<file path="config.mk">
export PLATFORM = ihp-sg13g2
export DESIGN_NAME = alu_exec_unit
export DESIGN_NICKNAME = d
export VERILOG_FILES = /design/src/rtl/alu_pkg.sv /design/src/rtl/alu.sv /design/src/rtl/alu_exec_unit.sv
export SDC_FILE = /design/constraint.sdc
export NUM_CORES = 1
export LEC_CHECK = 0
export BUFFER_PORTS_ARGS = -buffer_cell sg13g2_buf_1
export CAP_MARGIN = 20
export CORE_ASPECT_RATIO = 0.5
export CORE_MARGIN = 20
export CORE_UTILIZATION = 50
export CTS_BUF_LIST = sg13g2_buf_8
export CTS_CLUSTER_SIZE = 6
export DETAILED_ROUTE_END_ITERATION = 10
export PLACE_DENSITY = 0.68
export SYNTH_ARGS = -nofsm -noshare
export SYNTH_HDL_FRONTEND = slang
export SYNTH_SLANG_ARGS = --single-unit
</file>
<file path="constraint.sdc">
create_clock -name clk -period 3.7 [get_ports clk]
set_input_delay 0.37 -clock clk [delete_from_list [all_inputs] [get_ports clk]]
set_output_delay 0.37 -clock clk [all_outputs]
set_load 0.01 [all_outputs]
</file>
<file path="src/rtl/alu_pkg.sv">
// Shared definitions for the RV32 integer ALU and its pipelined execution wrapper.
package alu_pkg;

  localparam int ALU_SEL_W     = 4;
  localparam int DEFAULT_WIDTH = 32;

  localparam logic [ALU_SEL_W-1:0] ALU_ADD  = 4'b0000;
  localparam logic [ALU_SEL_W-1:0] ALU_SUB  = 4'b1000;
  localparam logic [ALU_SEL_W-1:0] ALU_SLL  = 4'b0001;
  localparam logic [ALU_SEL_W-1:0] ALU_SLT  = 4'b0010;
  localparam logic [ALU_SEL_W-1:0] ALU_SLTU = 4'b0011;
  localparam logic [ALU_SEL_W-1:0] ALU_XOR  = 4'b0100;
  localparam logic [ALU_SEL_W-1:0] ALU_SRL  = 4'b0101;
  localparam logic [ALU_SEL_W-1:0] ALU_SRA  = 4'b1101;
  localparam logic [ALU_SEL_W-1:0] ALU_OR   = 4'b0110;
  localparam logic [ALU_SEL_W-1:0] ALU_AND  = 4'b0111;

endpackage

</file>
<file path="src/rtl/alu.sv">
// Combinational RV32 integer ALU; unassigned select codes produce zero.
module alu
  import alu_pkg::*;
#(
  parameter int WIDTH = DEFAULT_WIDTH
) (
  input  logic [WIDTH-1:0]     in_a,
  input  logic [WIDTH-1:0]     in_b,
  input  logic [ALU_SEL_W-1:0] alu_select,
  output logic [WIDTH-1:0]     result
);

  logic [4:0] shamt;
  logic       lt_signed;
  logic       lt_unsigned;

  assign shamt       = in_b[4:0];
  assign lt_signed   = $signed(in_a) < $signed(in_b);
  assign lt_unsigned = in_a < in_b;

  always_comb begin
    result = '0;
    case (alu_select)
      ALU_ADD:  result = in_a + in_b;
      ALU_SUB:  result = in_a - in_b;
      ALU_SLL:  result = in_a << shamt;
      ALU_SLT:  result = {{(WIDTH-1){1'b0}}, lt_signed};
      ALU_SLTU: result = {{(WIDTH-1){1'b0}}, lt_unsigned};
      ALU_XOR:  result = in_a ^ in_b;
      ALU_SRL:  result = in_a >> shamt;
      ALU_SRA:  result = $signed(in_a) >>> shamt;
      ALU_OR:   result = in_a | in_b;
      ALU_AND:  result = in_a & in_b;
      default:  result = '0;
    endcase
  end

endmodule

</file>
<file path="src/rtl/alu_exec_unit.sv">
// Two-stage valid/ready wrapper around the ALU: S1 holds the request, S2 holds
// the tagged result. Full backpressure, in order, one operation per cycle.
module alu_exec_unit
  import alu_pkg::*;
#(
  parameter int WIDTH = DEFAULT_WIDTH,
  parameter int TAG_W = 4
) (
  input  logic                 clk,
  input  logic                 rst,
  input  logic                 req_valid,
  output logic                 req_ready,
  input  logic [WIDTH-1:0]     in_a,
  input  logic [WIDTH-1:0]     in_b,
  input  logic [ALU_SEL_W-1:0] alu_select,
  input  logic [TAG_W-1:0]     req_tag,
  output logic                 resp_valid,
  input  logic                 resp_ready,
  output logic [WIDTH-1:0]     result,
  output logic [TAG_W-1:0]     resp_tag,
  output logic                 resp_zero,
  output logic [31:0]          ops_done
);

  // Handshake: a beat transfers on any rising edge where valid && ready.
  // A producer holds valid and payload steady until ready; ready may depend
  // combinationally on resp_ready (req_ready looks through both stages).
  logic                 s1_valid;
  logic                 s2_valid;
  logic                 s1_load;
  logic                 s2_load;
  logic                 req_fire;
  logic                 resp_fire;
  logic [WIDTH-1:0]     s1_a;
  logic [WIDTH-1:0]     s1_b;
  logic [ALU_SEL_W-1:0] s1_sel;
  logic [TAG_W-1:0]     s1_tag;
  logic [WIDTH-1:0]     alu_result;
  logic [WIDTH-1:0]     s2_result;
  logic [TAG_W-1:0]     s2_tag;
  logic                 s2_zero;
  logic [31:0]          ops_done_q;

  assign s2_load   = !s2_valid || resp_ready;
  assign s1_load   = !s1_valid || s2_load;
  assign req_ready = !rst && s1_load;
  assign req_fire  = req_valid && req_ready;
  assign resp_fire = s2_valid && resp_ready;

  always_ff @(posedge clk) begin
    if (rst) begin
      s1_valid <= 1'b0;
      s1_a     <= '0;
      s1_b     <= '0;
      s1_sel   <= '0;
      s1_tag   <= '0;
    end else if (s1_load) begin
      s1_valid <= req_fire;
      if (req_fire) begin
        s1_a   <= in_a;
        s1_b   <= in_b;
        s1_sel <= alu_select;
        s1_tag <= req_tag;
      end
    end
  end

  alu #(.WIDTH(WIDTH)) u_alu (
    .in_a       (s1_a),
    .in_b       (s1_b),
    .alu_select (s1_sel),
    .result     (alu_result)
  );

  // S2 payload only changes when a new operation arrives, so a drained
  // stage keeps its last values visible with resp_valid low.
  always_ff @(posedge clk) begin
    if (rst) begin
      s2_valid  <= 1'b0;
      s2_result <= '0;
      s2_tag    <= '0;
      s2_zero   <= 1'b0;
    end else if (s2_load) begin
      s2_valid <= s1_valid;
      if (s1_valid) begin
        s2_result <= alu_result;
        s2_tag    <= s1_tag;
        s2_zero   <= (alu_result == '0);
      end
    end
  end

  always_ff @(posedge clk) begin
    if (rst) begin
      ops_done_q <= '0;
    end else if (resp_fire) begin
      ops_done_q <= ops_done_q + 32'd1;
    end
  end

  assign resp_valid = s2_valid;
  assign result     = s2_result;
  assign resp_tag   = s2_tag;
  assign resp_zero  = s2_zero;
  assign ops_done   = ops_done_q;

endmodule
</file>
==> impl_results.md, run 1 <==
- Status: complete, but fails checks
- Failing checks: fanout limit
- Max-fanout violation count: 1
- DRC: 0
- Max H-tree Level: 5
- Flop2flop setup slack: 0.18 ns
- Min-delay src: in_a[29]
- Largest net degree at the start of global routing: 17
- Max Clock Freq: 0.284 GHz
- Yosys cell types: 34
- Mapped cell area: 28900 sq um
- Syn. warnings: 1
- Critical path's slowest cell: dfrbpq_1
- Worst skew pair latency: around 0.33 ns
- PwrDens: 167 nW/um^2
- Number of vias per cell: 6.86
- Minimum clock period: 3.52 ns
- Cell chain of the critical path: buf_1 -> a221oi_1 -> buf_1 -> or3_1 -> a21o_1 -> a221oi_1 -> buf_2 -> nand2b_1 -> a22oi_1 -> o21ai_1 -> nand3_1 -> nand4_1 -> buf_1 -> nand4_1 -> mux2_1 -> nand4_1 -> nor4_1 -> nand4_1 -> o21ai_1
- Area Overhead vs Synth: 11.0%
- Hold_buf cts: 0
- Post-layout util: 56.8%
- Crit. End Element: flop
- Initial Util: between 50% and 60%
- Dpl ws: around 0.012 ns
- Placed Area: 30800 sq um
- Synth Instances: 2260
- CTS tree: done
- Commonest non-fill, non-tap cell in the layout: buf_1
- GP Congestion: between 0.6 and 0.7
- Initial drt markers: between 1500 and 2000
- Max Cap Violations: 0
- Final setup viols: 0
- Most used cell, CP: nand4_1
- GRT overflow: 0
- Critical Path RT: 3.89 ns
- GRT Overall Usage: 13.7%
- First-pass GRT wire length: 127000 um
- Hold Path Depth: 3
- Reg clk slew, reported paths: 0.03 ns
- Register Area: 7010 sq um
- Crit Path Category: reg -> reg
- Row count: 44
- Final Hold Vio Count: 0
- Sink Count: around 140
- Slew @ Worst Pin: 0.711 ns
- # port buffers: 146
- Leak: 1640 nW
- Max VDD drop: between 3 and 4 mV
- Largest family of logic cells by synthesized area: simple AND/OR/NAND/NOR gates
- Setup slack after layout: 0.183 ns
- RR Endpoint: resp_zero$_SDFFE_PP0P_
- Area share of the largest cell type after synthesis: 24.2%
- #FFs+latches synth: 143
- Multi-input logic area: roughly 19000 sq um
- Die area: about 80000 sq um
- Post-synthesis mux area share: 13.6%
- WL/cell: 32.9 um
- Mean area per synthesized cell: 12.8 sq um
- Crit path largest cell delay: 0.24 ns
- Diodes inserted: 0
- Initial antenna violation count: 0
- Clock Skew: 0.0126 ns
- Tap cell count: 0
- Reg2Reg Depth: 19
- Router iterations before antenna repair: 5
- Worst min path class: in -> reg
- DP Cell Count: 2552
- Final cell count without fillers: ~2600
- Worst Hold End: s1_a[29]$_SDFFE_PP0P_
- Filler cells: 3308
- Total Nets Final: 2683
- Crit-path max FO: 7
- Vias in the first global route: 17700
- CTS root buf: buf_8
- Commonest cells after routing, fill and taps aside: buf_1 (440), nand2_1 (259), nor2_1 (213)
- Num ports: 147
- DPL Wire Length: 71700 um
- Compound-Gate Fraction of Synth Area: 18.2%
- Die Height: 210 um
- Startpoint types: flop
- Die width: ~380 um
- Final Max Slew Viols: 0
- Final worst-path cycle share: 95.0%
- Unrepaired setup endpoints after global routing: no
- Yosys top cell by area: dfrbpq_1
- FF-to-FF Start: s1_b[2]$_SDFFE_PP0P_
- Worst rel slew slack: 71.6%
- Routed wire length: 86200 um
- Top post-synthesis cells by area: dfrbpq_1 (24%), mux4_1 (8.0%), nand2_1 (6.5%)
- Critical Path AT: 3.71 ns
- Top FF cell, synth: dfrbpq_1
- Clk buf depth: 3
- Via Count: roughly 18000
- Antenna Violating Nets Remaining: 0
- XOR/XNOR Fraction of Synth Area: under 10%
- Area share of and/or/nand/nor cells after synthesis: 30.8%
- Fin area: 32100 sq um
- Core box area: 56500 sq um
- Sequential area share after synthesis: 24.2%
- CTS buffer count: around 50
- Share of cells above drive strength 1: 3.51%
[worst max-delay path, delay by kind of cell, from the launching register on]
kind / cells / cell delay [ns]
simple gates: 8 / 1.39
mux: 1 / 0.20
flops: 1 / 0.24
buf+inv: 4 / 0.62
compound gates: 6 / 0.96
[layout make-up]
class	count	area share, %
inverter	60	1.02
clock buffer	49	3.60
multi-input combinational	1741	59.2
clock inverter	15	0.254
timing repair buffer	469	10.9
tie	143	3.23
sequential	143	21.8
[power breakdown]
group	internal (W)	switching, W
clock network	0.000981	0.000555
registers	0.00220	0.0000671
logic	0.000597	0.000949
[flip-flops by register name (all words and copies together), names as in the netlist]
register    cells
s1_a           32
s1_b           32
s1_sel          4
resp_valid      1
result         32
resp_tag        4
s1_valid        1
resp_zero       1
s1_tag          4
ops_done       32
[timing repair]
action                                  4_1_cts  5_1_grt
endpoints found under the setup margin        1        2
gates cloned                                  0        0
gates resized for setup                       1       18
hold endpoints to repair                      0        0
pin swaps                                     0        7
setup buffers                                 0        4
[worst max path at each step]
stage / depth (start not counted) / start / endpoint / slack (ns)
final: 19 / s1_b[2]$_SDFFE_PP0P_ / resp_zero$_SDFFE_PP0P_ / 0.18
after detailed placement: 19 / s1_b[0]$_SDFFE_PP0P_ / resp_zero$_SDFFE_PP0P_ / 0.01
after CTS: 17 / s1_a[2]$_SDFFE_PP0P_ / resp_zero$_SDFFE_PP0P_ / 0.09
after global placement: 19 / s1_b[0]$_SDFFE_PP0P_ / resp_zero$_SDFFE_PP0P_ / -0.02
after global routing: 19 / s1_b[4]$_SDFFE_PP0P_ / resp_zero$_SDFFE_PP0P_ / 0.004
after floorplan: 24 / resp_ready / ops_done[31]$_SDFFE_PP0P_ / 0.46
[metal layers]
| metal | GRT usage, % | vias up | routed length [um] |
|---|---|---|---|
| Metal1 | - | 8647 | - |
| Metal2 | 27.5 | 8253 | 34300 |
| Metal3 | 25.5 | 950 | 43200 |
| Metal4 | 0.742 | 124 | 6250 |
| Metal5 | 1.14 | - | 2450 |
[through the flow]
step           total power (W)  hold WS, ns  setup TNS [ns]
4_1_cts                0.00530        0.131               0
5_1_grt                0.00556        0.123               0
2_1_floorplan          0.00332        0.272               0
3_3_place_gp           0.00374        0.276         -0.0197
6_report               0.00535        0.201               0
3_5_place_dp           0.00376        0.286               0
[synth_stat cells, drive strengths merged, types with 29 or more instances]
cell and n:
buf 315, or2 29, a21oi 129, dfrbpq 143, nand2 259, nand4 54, nor2 219, o21ai 203
a22oi 51, mux2 89, a21o 71, nand3 102, and2 49, xor2 33, nor2b 38, inv 60
mux4 61, nand2b 54, nor3 117, a221oi 54, nor4 29
[cells by family (layout without fill, tap and decap cells)]
| group | Yosys count | count (layout) |
|---|---|---|
| and+or+nand+nor | 1023 | 1023 |
| AOI/OAI and AO/OA | 508 | 508 |
| buffers and inverters | 375 | 593 |
| muxes | 150 | 150 |
| DFF | 143 | 143 |
| xor gates and xnor gates | 60 | 60 |
| other | 1 | 143 |
Note: power is estimated with default switching activity, not from simulation.
==> run 2, diff against run 1 <==
- BUFFER_PORTS_ARGS: -buffer_cell sg13g2_buf_1 -> default
- DONT_BUFFER_PORTS: default -> 1
- PLACE_DENSITY: 0.68 -> 0.65
==> run 2 against run 1 <==
  * Die area unchanged
  * Register-to-register slack better by 0.04 ns
  * Combinational power is 3% lower
  * Final area shrank 3.6%
  * Sequential power about the same
  * Largest power group unchanged
  * Power barely moved
  * Clock power is essentially flat
  * Via count is 4.3% lower
  * Final cell count shrank 6.2%
  * Sequential share of layout area up 0.80 points
  * The flow still finishes with violations (fanout limit)
  * Sequential cell count unchanged
  * Critical path depth shrank 1
==> impl_results.md, run 2 (synthesis results as in run 1) <==
- Startpoint types: flop
- CTS root buf: buf_8
- Leak: 1710 nW
- Num ports: approximately 150
- Share of cells above drive strength 1: 4.11%
- Routed wire length: 84900 um
- Worst rel slew slack: 68.3%
- Final Hold Vio Count: 0
- First-pass GRT wire length: 123000 um
- Crit Path Category: reg -> reg
- Core box area: 56500 sq um
- Post-layout util: 54.8%
- Clk buf depth: 3
- Hold_buf cts: 0
- Die Height: 210 um
- Total Nets Final: about 2500
- DRC: 0
- Max Cap Violations: 0
- Max-fanout violation count: 1
- CTS buffer count: 49
- DR WL Metal3: 43400 um
- DPL Wire Length: 69200 um
- Initial antenna violation count: 0
- Final setup viols: 0
- WL/cell: 34.6 um
- Row count: 44
- CTS tree: done
- Max H-tree Level: 5
- Worst skew pair latency: about 0.33 ns
- Failing checks: fanout limit
- Initial drt markers: 1405
- Final Max Slew Viols: 0
- Tap cell count: 0
- Critical Path AT: 3.66 ns
- Dpl ws: -0.254 ns
- Reg clk slew, reported paths: 0.03 ns
- Max VDD drop: 5.00 mV
- Setup slack after layout: 0.228 ns
- Vias in the first global route: roughly 17000
- GRT overflow: 0
- Total negative slack: 0 ns
- # port buffers: 0
- Number of vias per cell: between 7 and 8
- Commonest non-fill, non-tap cell in the layout: buf_1
- Int Pwr: 0.00377 W
- Diodes inserted: 0
- Commonest cells after routing, fill and taps aside: buf_1 (266), nand2_1 (259), nor2_1 (213)
- Max Clock Freq: 0.288 GHz
- GP Congestion: 0.666
- Crit-path max FO: 7
- Minimum clock period: 3.47 ns
- Slew @ Worst Pin: 0.794 ns
- PwrDens: 173 nW/um^2
- Clk pwr share: 29.4%
- Initial Util: 51.2%
- Unrepaired setup endpoints after global routing: no
- Critical Path RT: ~3.9 ns
- Die area: 79800 sq um
- Sequential share of power: 42.7%
- Worst min path class: in -> reg
- Largest net degree at the start of global routing: about 100
- Status: complete, but fails checks
- GRT Overall Usage: 13.4%
- Router iterations before antenna repair: 5
- Crit. End Element: flop
- Area Overhead vs Synth: 7.05%
- Via Count: ~17000
- Power share of the combinational group: 28.0%
- Clock Skew: 0.0133 ns
- Wl on Metal2: 33900 um
- Net Switching: ~0.0016 W
- Sink Count: about 140
- Final worst-path cycle share: 93.8%
- Net Sw Frac: 29.5%
- Antenna Violating Nets Remaining: 0
- Metal4 Wirelength: 5580 um
- Die width: approximately 380 um
-- run 2: final timing paths --
check / start / endpoint / slack (ns) / depth (start not counted)
worst max-delay path: s1_b[2]$_SDFFE_PP0P_ / resp_zero$_SDFFE_PP0P_ / 0.23 / 18
worst min register to register: s1_tag[1]$_SDFFE_PP0P_ / resp_tag[1]$_SDFFE_PP0P_ / 0.29 / 2
worst max register to register: s1_b[2]$_SDFFE_PP0P_ / resp_zero$_SDFFE_PP0P_ / 0.23 / 18
worst min-delay path: in_a[19] / s1_a[19]$_SDFFE_PP0P_ / 0.14 / 2
-- run 2: power by group through the flow --
stage	logic (W)	registers, W	clock network (W)
3_5_place_dp	0.00142	0.00230	0
2_1_floorplan	0.00109	0.00223	0
4_1_cts	0.00143	0.00228	0.00159
6_report	0.00150	0.00228	0.00157
5_1_grt	0.00159	0.00229	0.00168
3_3_place_gp	0.00141	0.00230	0
-- run 2: area by class of cell --
type | instances | area, sq um
clock buffer | 49 | 1160
clock inverter | 15 | 81.6
fill | 3346 | 25600
inverter | 60 | 327
multi-input combinational | 1741 | 19000
sequential | 143 | 7010
tie | 143 | 1040
timing repair buffer | 306 | 2350
-- run 2: layer usage --
metal / GRT usage, % / share of wire (%)
Metal3: 25.3 / 51
Metal4: 0.584 / 6.6
Metal2: 27.0 / 40
Metal5: 0.926 / 2.4
-- run 2: worst max-delay path, stage by stage, from the launching register on --
cell,delay [ns]
dfrbpq_1,0.28
a221oi_1,0.20
a221oi_1,0.34
a22oi_1,0.23
a221oi_1,0.21
nand2b_1,0.17
buf_2,0.15
a22oi_1,0.21
o21ai_1,0.20
buf_1,0.13
nand3_1,0.11
mux2_1,0.16
nand4_1,0.11
buf_1,0.15
nor4_2,0.18
nand4_1,0.15
nor4_1,0.13
nand4_1,0.14
o21ai_1,0.09
-- run 2: timing repair --
item                                    4_1_cts  5_1_grt
endpoints found under the setup margin        1        2
pin swaps                                     2        9
gates cloned                                  0        0
setup buffers                                 2       11
gates resized for setup                       1       25
hold endpoints to repair                      0        0
-- run 2: per-stage QoR --
step / total power [W] / std cells / hold slack [ns] / area (sq um)
global route: 0.00556 / 2457 / 0.0796 / 31000
detailed placement: 0.00372 / 2380 / 0.286 / 29500
CTS: 0.00530 / 2446 / 0.0814 / 30800
global placement: 0.00371 / 2380 / 0.282 / 29500
finish: 0.00535 / 2457 / 0.139 / 31000
floorplan: 0.00332 / 2402 / 0.272 / 29900
==> run 3, diff against run 2 <==
- CORE_UTILIZATION: 50 -> 32
- CTS_BUF_LIST: sg13g2_buf_8 -> default
- PLACE_DENSITY: 0.65 -> 0.45
==> run 3 against run 2 <==
  * The run ends with fanout limit, setup timing unresolved
  * Largest power group is now the clock network
  * Register-to-register slack lost 0.26 ns
  * Sequential cell count stayed put
  * Final area up 5.9%
  * Worst hold slack improved by 0.011 ns
  * Power up 24%
  * Routed wire length grew 19%
  * Fmax fell by 7.1%
  * Critical endpoint is now result[12]$_SDFFE_PP0P_
  * Clock-buffer cell count is the same
  * Core utilization is 18 points lower
  * Clock power increased by 73%
==> impl_results.md, run 3 (synthesis results as in run 1) <==
- Core box area: 88300 sq um
- Largest net degree at the start of global routing: 102
- Total negative slack: -0.0359 ns
- DP Cell Count: roughly 2400
- Final worst-path cycle share: 101%
- Final Hold Vio Count: 0
- Reg clk slew, reported paths: 0.02 ns
- Final Max Slew Viols: 0
- Multi-input logic area: 19000 sq um
- Most used cell, CP: buf_1
- Filler cells: 5865
- Critical path's slowest cell: nor3_2
- Area Overhead vs Synth: 13.3%
- Unrepaired setup endpoints after global routing: yes
- GP Congestion: about 0.56
- Die Height: 253 um
- CTS tree: done
- Vias in the first global route: 17600
- Leak: 3590 nW
- Crit path largest cell delay: 0.40 ns
- Clk buf depth: 3
- Final setup viols: 1
- Critical Path RT: 3.88 ns
- Max Clock Freq: 0.268 GHz
- WHS: 0.150 ns
- Critical Path AT: just under 4 ns
- Router iterations before antenna repair: 5
- Row count: 55
- Max-fanout violation count: 1
- Initial drt markers: 997
- Failing checks: fanout limit, setup timing
- Total Nets Final: 2598
- WL/cell: just under 40 um
- Startpoint types: flop
- Initial antenna violation count: 0
- GRT overflow: 0
- Crit. End Element: flop
- GRT Overall Usage: 10.8%
- Clock Skew: about 0.019 ns
- CTS root buf: buf_16
- Slew @ Worst Pin: 0.597 ns
- Initial Util: 32.7%
- Commonest non-fill, non-tap cell in the layout: buf_1
- Die width: between 400 and 500 um
- Minimum clock period: around 3.7 ns
- DRC: 0
- Max VDD drop: 5.50 mV
- DPL Wire Length: 82700 um
- Routed wire length: between 100000 and 150000 um
- Sink Count: 143
- Dpl ws: -0.211 ns
- Share of cells above drive strength 1: 5.52%
- Max Cap Violations: 0
- Final cell count without fillers: 2535
- Crit-path max FO: 7
- Number of vias per cell: 6.86
- Crit Path Category: reg -> reg
- Via Count: 17400
- Worst rel slew slack: 76.2%
- First-pass GRT wire length: roughly 140000 um
- Fin area: approximately 33000 sq um
- # port buffers: 0
- Status: complete, but fails checks
- Max H-tree Level: 5
- Commonest cells after routing, fill and taps aside: buf_1 (313), nand2_1 (259), nor2_1 (213)
- CTS buffer count: slightly below 50
- Placed Area: 30100 sq um
- Die area: 117000 sq um
- Num ports: 147
- Antenna Violating Nets Remaining: 0
- Setup slack after layout: -0.0359 ns
- Worst min path class: in -> reg
- Register Area: about 7000 sq um
- Diodes inserted: 0
- Tap cell count: 0
- Worst skew pair latency: 0.32 ns
- PwrDens: just over 200 nW/um^2
-- run 3: cell count changes in the layout (fill, tap and decap cells not counted), moves of 2 or more --
cell	before	now
nor3_2	1	3
buf_2	32	54
buf_1	266	313
buf_4	7	13
buf_16	0	49
nor3_1	116	114
nor4_1	26	23
nor4_2	3	6
buf_8	50	4
-- run 3: metrics by stage --
stage | utilization [%] | power, W
final | 37.1 | 0.00663
after global routing | 37.1 | 0.00688
after floorplan | - | 0.00332
after detailed placement | 34.0 | 0.00384
after global placement | 34.0 | 0.00385
after CTS | 36.7 | 0.00658
-- run 3: metal layers --
| metal | GRT usage, % | up-vias | wire length [um] |
|---|---|---|---|
| Metal4 | 0.180 | 71 | 3850 |
| Metal5 | 0.189 | - | 994 |
| Metal1 | - | 8487 | - |
| Metal2 | 20.9 | 8225 | 41200 |
| Metal3 | 21.8 | 602 | 54800 |
-- run 3: timing repair --
| item | CTS | global route |
|---|---|---|
| pin swaps | 1 | 7 |
| hold buffers | 0 | 0 |
| setup endpoints to repair | 1 | 3 |
| setup buffers | 1 | 31 |
| resized for setup | 4 | 28 |
-- run 3: worst paths after layout --
kind	startpoint	end	slack [ns]	depth (start not counted)
max	s1_sel[0]$_SDFFE_PP0P_	result[12]$_SDFFE_PP0P_	-0.04	31
min reg2reg	s1_tag[2]$_SDFFE_PP0P_	resp_tag[2]$_SDFFE_PP0P_	0.29	2
min	req_tag[1]	s1_tag[1]$_SDFFE_PP0P_	0.15	2
max reg2reg	s1_sel[0]$_SDFFE_PP0P_	result[12]$_SDFFE_PP0P_	-0.04	31
-- run 3: cell type report --
type | instances | area share [%]
Clock buffer | 49 | 6.78
Clock inverter | 15 | 0.249
Inverter | 60 | 1.00
Multi-Input combinational cell | 1741 | 58.1
Sequential cell | 143 | 21.4
Tie cell | 143 | 3.17
Timing Repair Buffer | 384 | 9.29
-- run 3: power by group --
part           total (W)  switching (W)  internal (W)
sequential       0.00229      0.0000904       0.00220
combinational    0.00162       0.000986      0.000636
clock            0.00272       0.000782       0.00193
total            0.00663        0.00186       0.00477
-- run 3: worst max-delay path, delay by kind of cell (launching register included) --
kind | cells | cell delay (ns)
AND/OR/NAND/NOR | 7 | 1.21
buffers and inverters | 24 | 2.07
flip-flops | 1 | 0.34
